Note: the PDK is modified. The flow below ran on IHP SG13G2 with a modified .lib file, in which the cells' delays, pin capacitances and power were randomly rescaled. The results are therefore not those of the original IHP SG13G2. The other PDK files (.lef, .gds, wire RC) are unchanged.

$ cat config.mk
export PLATFORM = ihp-sg13g2
export DESIGN_NAME = ram_access_ctrl
export DESIGN_NICKNAME = d
export VERILOG_FILES = /design/src/rtl/ram_access_ctrl.sv
export SDC_FILE = /design/constraint.sdc
export NUM_CORES = 1
export LEC_CHECK = 0
export BUFFER_PORTS_ARGS = -buffer_cell sg13g2_buf_2
export CAP_MARGIN = 10
export CORE_MARGIN = 20
export CORE_UTILIZATION = 45
export CTS_BUF_LIST = sg13g2_buf_4
export CTS_CLUSTER_DIAMETER = 40
export DETAILED_ROUTE_END_ITERATION = 12
export GPL_TIMING_DRIVEN = 0
export LIB_FILES = /design/modified/sg13g2_stdcell_typ_1p20V_25C.lib
export PLACE_DENSITY = 0.78
export SYNTH_ARGS = -nofsm -noshare
export SYNTH_HDL_FRONTEND = slang
export SYNTH_SLANG_ARGS = --single-unit
$ cat constraint.sdc
create_clock -name clk -period 1.7 [get_ports clk]
set_input_delay 0.34 -clock clk [delete_from_list [all_inputs] [get_ports clk]]
set_output_delay 0.34 -clock clk [all_outputs]
set_load 0.005 [all_outputs]
$ cat src/rtl/ram_access_ctrl.sv
// Button/switch driven access controller for the 256x16 single-port lab RAM.
// Optional auto-scan stepping is built only when AUTO_SCAN_EN is defined.
module ram_access_ctrl #(
  parameter int AW       = 8,
  parameter int DW       = 16,
  parameter int SCAN_DIV = 50000000
) (
  input  logic          clk,
  input  logic          reset,
  input  logic [DW-1:0] sw_data,
  input  logic          wr_req,
  input  logic          addr_inc,
  input  logic          addr_dec,
  input  logic          scan,
  output logic          ram_we,
  output logic [AW-1:0] ram_addr,
  output logic [DW-1:0] ram_din,
  input  logic [DW-1:0] ram_dout,
  output logic [DW-1:0] disp_data,
  output logic [AW-1:0] disp_addr,
  output logic          busy
);

  typedef enum logic [1:0] {IDLE, FETCH, CAPTURE, WRITE} state_t;
  typedef enum logic [1:0] {ACT_NONE, ACT_WR, ACT_INC, ACT_DEC} act_t;

  state_t state, state_nxt;
  act_t   act;
  logic   scan_tick;

`ifdef AUTO_SCAN_EN
  localparam int CW = (SCAN_DIV > 2) ? $clog2(SCAN_DIV) : 1;
  logic [CW-1:0] scan_cnt;

  assign scan_tick = scan && (scan_cnt == CW'(SCAN_DIV - 1));

  always_ff @(posedge clk or posedge reset) begin
    if (reset) begin
      scan_cnt <= '0;
    end else if (!scan || scan_tick) begin
      scan_cnt <= '0;
    end else begin
      scan_cnt <= scan_cnt + CW'(1);
    end
  end
`else
  logic unused_scan;
  assign unused_scan = scan;
  assign scan_tick   = 1'b0;
`endif

  // Request arbitration happens only in IDLE; anything arriving while busy is lost.
  always_comb begin
    state_nxt = state;
    act       = ACT_NONE;
    case (state)
      IDLE: begin
        if (wr_req) begin
          act       = ACT_WR;
          state_nxt = WRITE;
        end else if (addr_inc) begin
          act       = ACT_INC;
          state_nxt = FETCH;
        end else if (addr_dec) begin
          act       = ACT_DEC;
          state_nxt = FETCH;
        end else if (scan_tick) begin
          act       = ACT_INC;
          state_nxt = FETCH;
        end
      end
      FETCH:   state_nxt = CAPTURE;
      CAPTURE: state_nxt = IDLE;
      WRITE:   state_nxt = FETCH;
      default: state_nxt = IDLE;
    endcase
  end

  always_ff @(posedge clk or posedge reset) begin
    if (reset) begin
      state <= FETCH;
    end else begin
      state <= state_nxt;
    end
  end

  // Starting in FETCH makes the first cycles after reset a read of address 0.
  always_ff @(posedge clk or posedge reset) begin
    if (reset) begin
      ram_we    <= 1'b0;
      ram_addr  <= '0;
      ram_din   <= '0;
      disp_data <= '0;
      disp_addr <= '0;
    end else begin
      ram_we <= (act == ACT_WR);
      case (act)
        ACT_WR:  ram_din  <= sw_data;
        ACT_INC: ram_addr <= ram_addr + AW'(1);
        ACT_DEC: ram_addr <= ram_addr - AW'(1);
        default: ;
      endcase
      if (state == CAPTURE) begin
        disp_data <= ram_dout;
        disp_addr <= ram_addr;
      end
    end
  end

  assign busy = (state != IDLE);

endmodule

$ cat ihp-sg13g2_excerpts/config.mk
# Some lines of ihp-sg13g2/config.mk
# A value set with ?= is a default, which the design's own settings replace.
export DONT_USE_CELLS += \
sg13g2_lgcp_1 \
sg13g2_sighold \
sg13g2_slgcp_1 \
sg13g2_dfrbp_2
export CORE_MARGIN ?= 17.5
export PLACE_DENSITY ?= 0.65
export MIN_ROUTING_LAYER    ?= Metal2
export MAX_ROUTING_LAYER    ?= Metal5
$ cat ihp-sg13g2_excerpts/tech.lef
# Some lines of ihp-sg13g2/lef/sg13g2_tech.lef
LAYER Metal2
  TYPE ROUTING ;
  DIRECTION VERTICAL ;
  PITCH 0.48 ;
  WIDTH 0.20 ;
END Metal2
LAYER Metal3
  TYPE ROUTING ;
  DIRECTION HORIZONTAL ;
  PITCH 0.42 ;
  WIDTH 0.20 ;
END Metal3
LAYER Metal4
  TYPE ROUTING ;
  DIRECTION VERTICAL ;
  PITCH 0.48 ;
  WIDTH 0.20 ;
END Metal4
LAYER Metal5
  TYPE ROUTING ;
  DIRECTION HORIZONTAL ;
  PITCH 0.42 ;
  WIDTH 0.20 ;
END Metal5
# Some lines of ihp-sg13g2/lef/sg13g2_stdcell.lef
SITE CoreSite
  CLASS CORE ;
  SIZE 0.48 BY 3.78 ;
END CoreSite
$ cat ihp-sg13g2_excerpts/setRC.tcl
# Some lines of ihp-sg13g2/setRC.tcl
# Resistance in kohm and capacitance in pF, per um of wire. Final timing uses extracted values instead.
set_layer_rc -layer Metal2 -resistance 2.53519E-03 -capacitance 1.69121E-04
set_layer_rc -layer Metal3 -resistance 1.54329E-03 -capacitance 1.82832E-04
set_layer_rc -layer Metal4 -resistance 6.31424E-04 -capacitance 1.66454E-04
set_layer_rc -layer Metal5 -resistance 6.84051E-04 -capacitance 8.57431E-05
set_wire_rc -signal -resistance 2.07259E-03 -capacitance 1.73072E-04
set_wire_rc -clock -resistance 2.48603E-03 -capacitance 1.44812E-04
$ cat ihp-sg13g2_excerpts/modified/cells.lib
/* modified .lib (not the original values) */
/* Excerpt of the modified library that the flow read. It holds, for a selection of cell families,
   the type with the most instances after synthesis of the first run. It also covers part of the
   worst setup path after layout of the first run. Delay tables are given for some arcs of that
   path, cut to the rows and columns near its slews and loads. Where several tables fit an arc's
   edges, the slowest sets its delay; tables that set no delay on this path are left out. The other
   tables are samples, cut to their first index points. Other cells, attributes and tables are
   omitted. */
/* /design/modified/sg13g2_stdcell_typ_1p20V_25C.lib (modified) */
library (sg13g2_stdcell_typ_1p20V_25C) {
  delay_model : table_lookup;
  capacitive_load_unit (1,pf);
  leakage_power_unit : "1pW";
  time_unit : "1ns";
  voltage_unit : "1V";
  nom_voltage : 1.2;
  power_lut_template (POWER_7x7ds1) {
    variable_1 : input_transition_time;
    variable_2 : total_output_net_capacitance;
  }
  lu_table_template (TIMING_DELAY_7x7ds1) {
    variable_1 : input_net_transition;
    variable_2 : total_output_net_capacitance;
  }
  power_lut_template (passive_POWER_7x1ds1) {
    variable_1 : input_transition_time;
  }
  cell (sg13g2_a21oi_1) {
    area : 9.072;
    cell_leakage_power : 144.241;
    pin (Y) {
      direction : "output";
      function : "!((A1*A2)+B1)";
      timing () {
        related_pin : "A1";
        timing_sense : negative_unate;
        timing_type : combinational;
        cell_rise (TIMING_DELAY_7x7ds1) {
          index_1 ("0.0186, 0.0966, 0.174");
          index_2 ("0.001, 0.0234, 0.039");
          values ( \
            "0.0492557, 0.187638, 0.282173", \
            "0.0762802, 0.22172, 0.3167", \
            "0.0910734, 0.250375, 0.346563" \
          );
        }
      }
    }
    pin (A1) {
      direction : "input";
      capacitance : 0.00397837;
    }
    pin (A2) {
      direction : "input";
      capacitance : 0.00402533;
    }
    pin (B1) {
      direction : "input";
      capacitance : 0.00379934;
    }
  }
  cell (sg13g2_and3_1) {
    area : 12.7008;
    cell_leakage_power : 155.462;
    pin (X) {
      direction : "output";
      function : "(A*B*C)";
      timing () {
        related_pin : "A";
        timing_sense : positive_unate;
        timing_type : combinational;
        cell_rise (TIMING_DELAY_7x7ds1) {
          index_1 ("0.0186, 0.0966");
          index_2 ("0.001, 0.0234, 0.039");
          values ( \
            "0.0746173, 0.137372, 0.173861", \
            "0.101011, 0.164189, 0.200917" \
          );
        }
      }
    }
    pin (A) {
      direction : "input";
      capacitance : 0.00339786;
    }
    pin (B) {
      direction : "input";
      capacitance : 0.00336931;
    }
    pin (C) {
      direction : "input";
      capacitance : 0.00338012;
    }
  }
  cell (sg13g2_buf_1) {
    area : 7.2576;
    pin (X) {
      direction : "output";
      function : "A";
      timing () {
        related_pin : "A";
        timing_sense : positive_unate;
        timing_type : combinational;
        cell_fall (TIMING_DELAY_7x7ds1) {
          index_1 ("0.0186, 0.0966, 0.174, 0.3294, 0.6408");
          index_2 ("0.001, 0.0234, 0.039, 0.0648");
          values ( \
            "0.0490094, 0.100339, 0.13278, 0.186156", \
            "0.0794976, 0.132186, 0.164689, 0.218108", \
            "0.0980415, 0.152022, 0.184625, 0.238187", \
            "0.123434, 0.180968, 0.213483, 0.267104", \
            "0.156863, 0.220663, 0.253211, 0.306705" \
          );
        }
      }
    }
    pin (A) {
      direction : "input";
      capacitance : 0.00235393;
    }
  }
  cell (sg13g2_buf_8) {
    area : 23.5872;
    cell_leakage_power : 1108.3;
    pin (X) {
      direction : "output";
      function : "A";
      timing () {
        related_pin : "A";
        timing_sense : positive_unate;
        timing_type : combinational;
        cell_rise (TIMING_DELAY_7x7ds1) {
          index_1 ("0.0186, 0.0966");
          index_2 ("0.001, 0.1872");
          values ( \
            "0.0519595, 0.119701", \
            "0.087121, 0.155956" \
          );
        }
      }
    }
    pin (A) {
      direction : "input";
      capacitance : 0.00890841;
    }
  }
  cell (sg13g2_dfrbpq_1) {
    area : 48.9888;
    cell_leakage_power : 801.51;
    pin (Q) {
      direction : "output";
      function : "IQ";
      timing () {
        related_pin : "CLK";
        timing_sense : non_unate;
        timing_type : rising_edge;
        cell_rise (TIMING_DELAY_7x7ds1) {
          index_1 ("0.0186, 0.0966, 0.174");
          index_2 ("0.001, 0.0234");
          values ( \
            "0.182885, 0.259221", \
            "0.226843, 0.303851", \
            "0.256876, 0.333742" \
          );
        }
      }
    }
    pin (CLK) {
      direction : "input";
      capacitance : 0.00324053;
      internal_power () {
        rise_power (passive_POWER_7x1ds1) {
          index_1 ("0.0186, 0.0966, 0.174");
          values ( \
            "0.00894791, 0.00863501, 0.00865639" \
          );
        }
      }
    }
    pin (D) {
      direction : "input";
      capacitance : 0.00166096;
    }
    pin (RESET_B) {
      direction : "input";
      capacitance : 0.00595139;
    }
    ff (IQ,IQN) {
      clear : "RESET_B'";
      clocked_on : "CLK";
      next_state : "D";
    }
  }
  cell (sg13g2_inv_1) {
    area : 5.4432;
    cell_leakage_power : 66.7834;
    pin (Y) {
      direction : "output";
      function : "!(A)";
      timing () {
        related_pin : "A";
        timing_sense : negative_unate;
        timing_type : combinational;
        cell_rise (TIMING_DELAY_7x7ds1) {
          index_1 ("0.0186, 0.0966, 0.174");
          index_2 ("0.001, 0.0234");
          values ( \
            "0.0226212, 0.0933866", \
            "0.0438167, 0.140117", \
            "0.0544052, 0.177133" \
          );
        }
      }
    }
    pin (A) {
      direction : "input";
      capacitance : 0.00355564;
    }
  }
  cell (sg13g2_mux2_1) {
    area : 18.144;
    cell_leakage_power : 197.071;
    pin (X) {
      direction : "output";
      function : "(!S*A0)+(S*A1)";
      timing () {
        related_pin : "S";
        timing_sense : negative_unate;
        timing_type : combinational;
        when : "(A0 * !A1)";
        cell_rise (TIMING_DELAY_7x7ds1) {
          index_1 ("0.0966, 0.174, 0.3294");
          index_2 ("0.001, 0.0234, 0.039");
          values ( \
            "0.128022, 0.18766, 0.225239", \
            "0.145833, 0.205448, 0.242959", \
            "0.171112, 0.230783, 0.268348" \
          );
        }
      }
      internal_power () {
        related_pin : "S";
        rise_power (POWER_7x7ds1) {
          index_1 ("0.0186, 0.0966, 0.174");
          index_2 ("0.001, 0.0234");
          values ( \
            "0.00571837, 0.00595814", \
            "0.00566082, 0.00588844", \
            "0.00564116, 0.00582418" \
          );
        }
      }
    }
    pin (A0) {
      direction : "input";
      capacitance : 0.00280836;
    }
    pin (A1) {
      direction : "input";
      capacitance : 0.00291346;
    }
    pin (S) {
      direction : "input";
      capacitance : 0.00510081;
    }
  }
  cell (sg13g2_nand2_1) {
    area : 7.2576;
    cell_leakage_power : 103.994;
    pin (Y) {
      direction : "output";
      function : "!(A*B)";
      timing () {
        related_pin : "B";
        timing_sense : negative_unate;
        timing_type : combinational;
        cell_fall (TIMING_DELAY_7x7ds1) {
          index_1 ("0.0186, 0.0966");
          index_2 ("0.0234, 0.039, 0.0648");
          values ( \
            "0.15381, 0.230231, 0.356542", \
            "0.198072, 0.275434, 0.402056" \
          );
        }
      }
    }
    pin (A) {
      direction : "input";
      capacitance : 0.00375171;
    }
    pin (B) {
      direction : "input";
      capacitance : 0.00387156;
    }
  }
  cell (sg13g2_nor2_1) {
    area : 7.2576;
    cell_leakage_power : 127.702;
    pin (Y) {
      direction : "output";
      function : "!(A+B)";
      timing () {
        related_pin : "A";
        timing_sense : negative_unate;
        timing_type : combinational;
        cell_rise (TIMING_DELAY_7x7ds1) {
          index_1 ("0.0186, 0.0966");
          index_2 ("0.001, 0.0234");
          values ( \
            "0.0343973, 0.141792", \
            "0.0538007, 0.167313" \
          );
        }
      }
    }
    pin (A) {
      direction : "input";
      capacitance : 0.00389207;
    }
    pin (B) {
      direction : "input";
      capacitance : 0.0037364;
    }
  }
  cell (sg13g2_o21ai_1) {
    area : 9.072;
    cell_leakage_power : 160.833;
    pin (Y) {
      direction : "output";
      function : "!((A1+A2)*B1)";
      timing () {
        related_pin : "A1";
        timing_sense : negative_unate;
        timing_type : combinational;
        cell_rise (TIMING_DELAY_7x7ds1) {
          index_1 ("0.0186, 0.0966");
          index_2 ("0.001, 0.0234");
          values ( \
            "0.0594889, 0.199028", \
            "0.08486, 0.227868" \
          );
        }
      }
    }
    pin (A1) {
      direction : "input";
      capacitance : 0.00414701;
    }
    pin (A2) {
      direction : "input";
      capacitance : 0.00410894;
    }
    pin (B1) {
      direction : "input";
      capacitance : 0.00394784;
    }
  }
  cell (sg13g2_xnor2_1) {
    area : 14.5152;
    cell_leakage_power : 272.674;
    pin (Y) {
      direction : "output";
      function : "!(A^B)";
      timing () {
        related_pin : "A";
        timing_sense : non_unate;
        timing_type : combinational;
        cell_rise (TIMING_DELAY_7x7ds1) {
          index_1 ("0.0186, 0.0966, 0.174");
          index_2 ("0.001, 0.0234");
          values ( \
            "0.0549401, 0.188279", \
            "0.0827572, 0.220769", \
            "0.100038, 0.248831" \
          );
        }
      }
      internal_power () {
        related_pin : "B";
        rise_power (POWER_7x7ds1) {
          index_1 ("0.0186, 0.0966, 0.174");
          index_2 ("0.001, 0.0234, 0.039");
          values ( \
            "0.00636373, 0.00633728, 0.0061929", \
            "0.00609398, 0.0062201, 0.00618945", \
            "0.00609844, 0.00623125, 0.00618726" \
          );
        }
      }
    }
    pin (A) {
      direction : "input";
      capacitance : 0.00758942;
    }
    pin (B) {
      direction : "input";
      capacitance : 0.00686922;
    }
  }
}
# results with the modified .lib
## After elaboration in Yosys (flattened, before gate mapping)

Index checks and enable logic that the tools add are counted.

- Bits in registers: 51
- Latch bits: 0
- Memory bits (writable): 0
- Output and inout bits: 50
- Memory bits (read-only): 0
- Memories: 0
- Input bits: 38

- Shift-type cells: 0
- Mux-type cells: 9
- $add $sub $neg: 2
- Equal/unequal tests: 7
- Bitwise gates (word level): 0
- Divide/modulo/power cells: 0
- Order comparisons: 0
- Multipliers: 0
- Reduce and logical (&&, ||, !) cells: 3

Operators with widths:

| kind | number |
|---|---|
| $pmux 8 s2 | 1 |
| $mux 2 | 7 |
| $add 8x1->8 const B | 1 |
| $eq 2x2->1 const B | 4 |
| $pmux 2 s4 | 1 |
| $sub 8x1->8 const B | 1 |
| $eq 2x1->1 const B | 2 |
| $ne 4x4->1 const B | 1 |
| $reduce_bool 2->1 | 2 |
| $logic_not 2->1 | 1 |

## Longest topological paths before layout

Gate-level depths: netlist of the first run.

- Depth after elaboration: 6
- Gate-level depth with buffers: 6

## Worst setup path after synthesis of the first run

OpenSTA, ideal clock, no wires.

- Path type: in2reg
- Start point: input port addr_dec
- End point: register ram_addr[7]
- Path buffers: 0
- Required time: 1,555 ps
- Data arrival time: 982 ps
- Path slack: 573 ps
- Cell stages on the path: 5
- Path through: nor2b_1 > nand3_1 > nor4_2 > a22oi_1 > xnor2_1

- Cells in the longest elaborated chain, start to end: 6
- Elaborated cells between the ends (all ways): 8

Ends and longest elaborated chain:

| item | RTL line | text |
|---|---|---|
| start, declared | 13 | `input logic addr_dec,` |
| $mux 2 (*) | 64 | `end else if (addr_dec) begin` |
| $mux 2 (*) | 61 | `end else if (addr_inc) begin` |
| $mux 2 (*) | 58 | `if (wr_req) begin` |
| $mux 2 (*) | 56 | `case (state)` |
| $eq 2x2->1 | 97 | `case (act)` |
| $pmux 8 s2 / $reduce_bool 2->1 (equally long branches) | - |  |
| end signal, assigned | 99 | `ACT_INC: ram_addr <= ram_addr + AW'(1);` |
| end signal, assigned | 100 | `ACT_DEC: ram_addr <= ram_addr - AW'(1);` |
| end, declared | 16 | `output logic [AW-1:0] ram_addr,` |

Every way passes the cells marked *; elsewhere a longest branch is shown, timed or not.
A chain may end at the register's enable or synchronous reset.

## Worst setup path in the final report of the first run

- Start point: register state[1]
- End point: register disp_data[3]

- Cells in the longest elaborated chain, start to end: 1

Ends and longest elaborated chain:

| item | RTL line | text |
|---|---|---|
| start, declared | 27 | `state_t state, state_nxt;` |
| start signal, assigned | 83 | `state <= state_nxt;` |
| $eq 2x2->1 | 103 | `if (state == CAPTURE) begin` |
| end signal, assigned | 104 | `disp_data <= ram_dout;` |
| end, declared | 19 | `output logic [DW-1:0] disp_data,` |

Every way passes these cells.

## The excerpt's cells in the synthesized netlist of the first run

Instances and area:

| library cell | number | area (µm²) |
|---|---|---|
| dfrbpq_1 | 51 | 2,498.4 |
| mux2_1 | 38 | 689.5 |
| xnor2_1 | 7 | 101.6 |
| nand2_1 | 7 | 50.8 |
| inv_1 | 7 | 38.1 |
| o21ai_1 | 5 | 45.4 |
| nor2_1 | 5 | 36.3 |
| a21oi_1 | 3 | 27.2 |
| buf_8 | 2 | 47.2 |
| and3_1 | 2 | 25.4 |
| buf_1 | 2 | 14.5 |
| other types (11) | 18 | 232.2 |
| total | 147 | 3,806.6 |

## Worst setup path after layout of the first run, arc by arc

Extracted parasitics: loads include the wires, and delays are computed at the effective capacitance, not at the whole load.

- Path type: reg2reg
- Clock arrival at the launching flip-flop: 0.2100 ns

Arcs:

| library cell | pins | edge in and out | wire delay to the input (ns) | input transition (ns) | load (pF) | arc delay (ns) |
|---|---|---|---|---|---|---|
| dfrbpq_1 | CLK->Q | rise->rise | 0.0000 | 0.0462 | 0.0093 | 0.2269 |
| buf_8 | A->X | rise->rise | 0.0000 | 0.0556 | 0.0379 | 0.0819 |
| nand2_1 | B->Y | rise->fall | 0.0004 | 0.0303 | 0.0500 | 0.2897 |
| buf_1 | A->X | fall->fall | 0.0013 | 0.3441 | 0.0188 | 0.1707 |
| buf_1 | A->X | fall->fall | 0.0002 | 0.0679 | 0.0538 | 0.1832 |
| mux2_1 | S->X | fall->rise | 0.0003 | 0.1585 | 0.0053 | 0.1538 |

- Data arrival time: 1.3186 ns
- Required time: 1.7761 ns
- Path slack: 0.4574 ns

# results with the modified .lib
==> summary.txt, run 1 <==
Worst setup EP type: flop
Power per cell area: 794.9 nW/um^2
Final Slew Violations: 0
Layout cell share with drive strength beyond 1: 40.15%
Tap cells: 0
Worst Tran Pin Value: 0.3616 ns
Die area: 17420 um^2
Layout Nets: 294
Final hold vios: 0
Total grt overflow: 0
Core Area: 7971 um^2
First-pass GRT wire length: 11070 um
CTS tree: done
Die X: 132.0 um
Max-cap violations: 0
Max Freq: 804.8 MHz
Buffers & Inverters on Critical Path: 3
Port-buffer cells: 86
Syn_area_per_cell: 25.90 um^2
CP Launch Type: flop
Synthesized net count: 185
Area contributors post-synth: dfrbpq_1, mux2_1, xnor2_1
Final setup fails: 0
Register clock-pin slew on the reported worst setup and hold paths: 0.05 ns
Crit path DAT: 1.32 ns
Crit Reg-Reg Endpoint: disp_data[3]
Synthesized instance count: 147
Cell mode on critical path: buf_1
Cell Chain, Critical Path: buf_8 > nand2_1 > buf_1 > buf_1 > mux2_1
Worst Hold Class: in -> reg
Clk sinks: 51
Row count: 23
Critical path's slowest cell: nand2_1
Starting DRT DRC Count: 56
R2r setup slk: 0.46 ns
Dpl cells: 245
# diodes: 0
Worst Clk Skew: 0.003791 ns
Cell family with most CP delay: buffers and inverters
Die H: 132.0 um
Vias in the first global route: 1628
DRC: 0
Sequential area share after synthesis: 65.63%
Reg2reg path depth: 5
Worst EP required: 1.78 ns
Final GP Congestion: 0.5577
CP startpoint: state[1]
Syn-to-layout area delta: 26.98%
Worst hold stages: 2
Max-fanout violation count: 0
RR Startpoint: state[1]
I/O pin total: 88
Fin crit share: 73.09%
Register bit total from synthesis: 51
Cell taking the most area after synthesis: dfrbpq_1
CTS max path bufs: 2
Root Buffer: buf_4
Skew-Pair Late Insertion Delay: 0.21 ns
Hold buffer count at CTS: 0
Slowest stage delay, CP: 0.29 ns
Most common cell after layout, fill and taps aside: buf_2
Setup Total Neg Slack: 0 ns
TritonCTS Buffers: 9
Commonest non-fill, non-tap cells in the layout: buf_2, dfrbpq_1, mux2_1
# Post-CTS Setup Buffers: 0
Post-Route WL: 7428 um
Pin count of the biggest net entering global routing: 9
Vias: 1444
Initial antenna violation count: 0
Starting Density: 47.76%
Vias/cell: 5.575
Post-detail-place hpwl: 6106 um
Post_cts resized: 0
Crit. path cell count: 5
Synth cell types: 22
Htree depth: 3
Synth top area share: 65.63%
First-pass DRT Iterations: 4
Relative slew slack: 85.58%
Worst Hold Path EP: ram_din[9]
VDD IR max: 3717 uV
GRT Util Overall: 5.923%
Crit Path Class: reg -> reg
Pwr Total: 0.003842 W
Worst-path maximum fanout: 8
Hold slack: 0.3027 ns
# fillers: 399
RSZ-0062 raised after global routing: no
Final ANT Viol Nets: 0
Minimum clock period: 1.243 ns
Outcome: finished, final reports clean
Drt wl/cell: 28.68 um
Layout Cells excl Fill: 259
Synth Cell Area: 3807 um^2
Leakage: 319.2 nW
Synth warnings: 1
HP Start: sw_data[9]
synth_stat cells, drive strengths merged:
cell     n
nand3    2
xnor2    7
nor3     2
xor2     2
a21oi    3
nor2     5
and3     2
and4     1
nor2b    3
nor4     3
nand2    8
buf      5
and2     1
mux2    39
inv      7
dfrbpq  51
o21ai    5
a22oi    1
flip-flops by register name (all words and copies together) (netlist names):
name	flops
disp_addr	8
ram_we	1
ram_addr	8
ram_din	16
state	2
disp_data	16
power by group:
part           switching, W  internal (W)
Clock              0.000274      0.000207
Sequential         0.000245       0.00196
Combinational      0.000504      0.000653
Total               0.00102       0.00282
per-stage QoR:
stage | instance area [um^2] | utilization (%) | setup slack [ns]
final | 4834 | 60.64 | 0.4574
after global routing | 4834 | 60.64 | 0.3483
after CTS | 4834 | 60.64 | 0.4315
after detailed placement | 4676 | 58.66 | 0.3936
after global placement | 4589 | 57.57 | 0.2754
after floorplan | 3808 | - | 0.5311
cell type report:
class                      count  area [um^2]  area share (%)
clock inverter                 5        27.22          0.5631
sequential                    51         2498           51.69
clock buffer                   9        130.6           2.703
buffer                         5        70.76           1.464
inverter                       7        39.92          0.8258
timing repair buffer          98        867.3           17.94
multi-input combinational     84         1199           24.81
worst max-delay path by stage:
stage / to / slack [ns]
2_1_floorplan: disp_addr[0] / 0.53
3_3_place_gp: ram_addr[6] / 0.28
3_5_place_dp: ram_addr[7] / 0.39
4_1_cts: disp_data[7] / 0.43
5_1_grt: disp_data[7] / 0.35
6_report: disp_data[3] / 0.46
cells by family (layout without fill, tap and decap cells):
kind of cell	count (synthesis)	count (layout)	synth area share [%]
multiplexers	39	39	18.64
flip-flops	51	51	65.63
AND/OR/NAND/NOR	27	27	7.245
buffers and inverters	12	124	2.860
AO/OA/AOI/OAI	9	9	2.192
XOR/XNOR	9	9	3.432
metal layers:
layer | up-vias | track usage [%] | routed length (um)
Metal1 | 769 | - | -
Metal4 | 0 | 0 | 67
Metal5 | - | 0 | 0
Metal2 | 667 | 13.80 | 3603
Metal3 | 8 | 10.29 | 3757
Note: power is estimated with default switching activity, not from simulation.
==> run 2: changes to the inputs <==
- CORE_UTILIZATION: 45 -> 50
- PLACE_DENSITY: 0.78 -> 0.82
- clock period: 1.7 -> 1.3 ns (I/O delays scaled with it)
# results with the modified .lib
==> run 2 against run 1 <==
  * Cell area grew 1.2%
  * First-iteration DRC count rose by 7.1%
  * Global-route usage up 0.43 points
  * Non-clock buffer count rose by 7
  * Die area shrank 7.0%
  * Critical path depth stayed put
  * Clock skew grew 0.0014 ns
  * Combinational power up 33%
  * Setup slack worse by 0.37 ns
  * Clock power rose by 31%
  * Highest routed layer unchanged
==> summary.txt, run 2 (synthesis results as in run 1) <==
Minimum clock period: 1.215 ns (-0.02791 ns)
Routing usage on Metal4: 0% (unchanged)
Leakage: 252.8 nW (-21%)
I/O pin total: 88 (unchanged)
Commonest non-fill, non-tap cells in the layout: buf_2, dfrbpq_1, mux2_1
Final hold vios: 0 (unchanged)
Final GP Congestion: 0.5390 (-3.4%)
Initial antenna violation count: 0 (unchanged)
Cell Chain, Critical Path: inv_1 > nor4_2 > and4_1 > a22oi_1 > xnor2_1
Largest regs: disp_data (16), ram_din (16)
Starting DRT DRC Count: 60 (+7.1%)
Layout cell share with drive strength beyond 1: 39.85% (-0.30 points)
Reg2reg path depth: 5 (unchanged)
Pin count of the biggest net entering global routing: 9 (unchanged)
Metal2 Use GR: 16.94% (+3.1 points)
Worst Hold Class: in -> reg
Max Freq: 823.3 MHz (+2.3%)
Worst-path maximum fanout: 8 (unchanged)
TritonCTS Buffers: 9 (unchanged)
Worst Clk Skew: 0.005237 ns (+0.001447 ns)
Hold buffer count at CTS: 0 (unchanged)
Final ANT Viol Nets: 0 (unchanged)
Tap cells: 0 (unchanged)
Die X: 127.3 um (-3.6%)
Global routing's busiest layer: Metal2
Pwr Total: 0.005052 W (+31%)
Area of placed instances: 4668 um^2 (-0.16%)
Max-fanout violation count: 0 (unchanged)
Vias/cell: 5.451 (-2.2%)
Vias in the first global route: 1581 (-2.9%)
Worst hold stages: 2 (unchanged)
First-pass GRT wire length: 10940 um (-1.2%)
Max-cap violations: 0 (unchanged)
Syn-to-layout area delta: 28.46%
Final setup fails: 0 (unchanged)
GRT Util Overall: 6.354% (+0.43 points)
Worst EP required: 1.38 ns (-0.40 ns)
Core Area: 7225 um^2 (-9.4%)
Worst setup EP type: flop
Port-buffer cells: 86 (unchanged)
Outcome: finished, final reports clean
Register clock-pin slew on the reported worst setup and hold paths: 0.05 ns (about the same)
DRC: 0 (unchanged)
Most common cell after layout, fill and taps aside: buf_2
Total grt overflow: 0 (unchanged)
Starting Density: 52.69% (+4.9 points)
Fin crit share: 93.43% (+20 points)
Crit Path Class: reg -> reg
Hold slack: 0.2185 ns (-0.08418 ns)
CP Launch Type: flop
Skew-Pair Late Insertion Delay: 0.22 ns (about the same)
RSZ-0062 raised after global routing: no
Row count: 22 (-4.3%)
Die H: 127.3 um (-3.6%)
Worst Tran Pin Value: 0.3647 ns (+0.003147 ns)
Post-detail-place hpwl: 5924 um (-3.0%)
Power per cell area: 1033 nW/um^2 (+30%)
Routed wl Metal4: 34 um (-49%)
Metal3 wire len: 3075 um (-18%)
CTS max path bufs: 2 (unchanged)
Relative slew slack: 85.45% (-0.13 points)
Metal3 usage: 9.429% (-0.86 points)
Fin area: 4890 um^2 (+1.2%)
Layout Nets: 301 (+2.4%)
Critical path's slowest cell: nor4_2
Die area: 16190 um^2 (-7.0%)
Crit path DAT: 1.29 ns (-0.03 ns)
Post-Route WL: 7385 um (-0.58%)
Drt wl/cell: 27.76 um (-3.2%)
Setup Total Neg Slack: 0 ns (unchanged)
Root Buffer: buf_4
CTS tree: done
Slowest stage delay, CP: 0.32 ns (+0.03 ns)
Wl on Metal2: 4275 um (+19%)
# diodes: 0 (unchanged)
Vias: 1450 (+0.42%)
Final Slew Violations: 0 (unchanged)
Clk sinks: 51 (unchanged)
Htree depth: 3 (unchanged)
First-pass DRT Iterations: 4 (unchanged)
VDD IR max: 7176 uV (+93%)
-- run 2: cell count changes in the layout (fill, tap and decap cells not counted), sizes merged --
cell  previous run  this run
buf            112       119
-- run 2: through the flow --
step	worst slack, ns	util [%]	instances
after floorplan	0.1817	-	147
after global placement	-0.03150	63.51	233
after detailed placement	0.03963	64.62	244
after CTS	0.01177	66.80	258
after global routing	0.007412	67.68	266
final	0.08535	67.68	266
-- run 2: timing repair --
action	4_1_cts	5_1_grt
resized for setup	0	1
setup buffers	0	8
endpoints found under the setup margin	0	20
-- run 2: worst paths after layout --
check / start / to / slack, ns
worst max-delay path: state[0] / ram_addr[7] / 0.09
worst min-delay path: ram_dout[4] / disp_data[4] / 0.22
worst max register to register: state[0] / ram_addr[7] / 0.09
worst min register to register: disp_addr[6] / disp_addr[6] / 0.34
max in group asynchronous: reset / ram_din[12] / 0.49
min in group asynchronous: reset / ram_addr[4] / 0.46
-- run 2: cell type report --
class                      count  area [um^2]
multi-input combinational     84         1203
inverter                       7        39.92
clock buffer                   9        130.6
clock inverter                 5        27.22
sequential                    51         2498
fill                         337         2335
timing repair buffer         105        919.9
buffer                         5        70.76
-- run 2: layer usage --
metal,share of wire (%),up-vias
Metal1,-,782
Metal2,58,657
Metal3,42,11
Metal4,0.46,0
Metal5,0,-
-- run 2: worst max-delay path, delay by kind of cell (launching register included) --
kind	cells	cell delay, ns
and+or+nand+nor	2	0.52
buffers and inverters	1	0.09
AOI/OAI and AO/OA	1	0.08
DFF	1	0.27
xor gates and xnor gates	1	0.11
-- run 2: report_power, final --
| part | total, W | internal [W] | switching [W] |
|---|---|---|---|
| clock | 0.000632 | 0.000271 | 0.000361 |
| sequential | 0.00288 | 0.00256 | 0.000324 |
| combinational | 0.00154 | 0.000868 | 0.000668 |
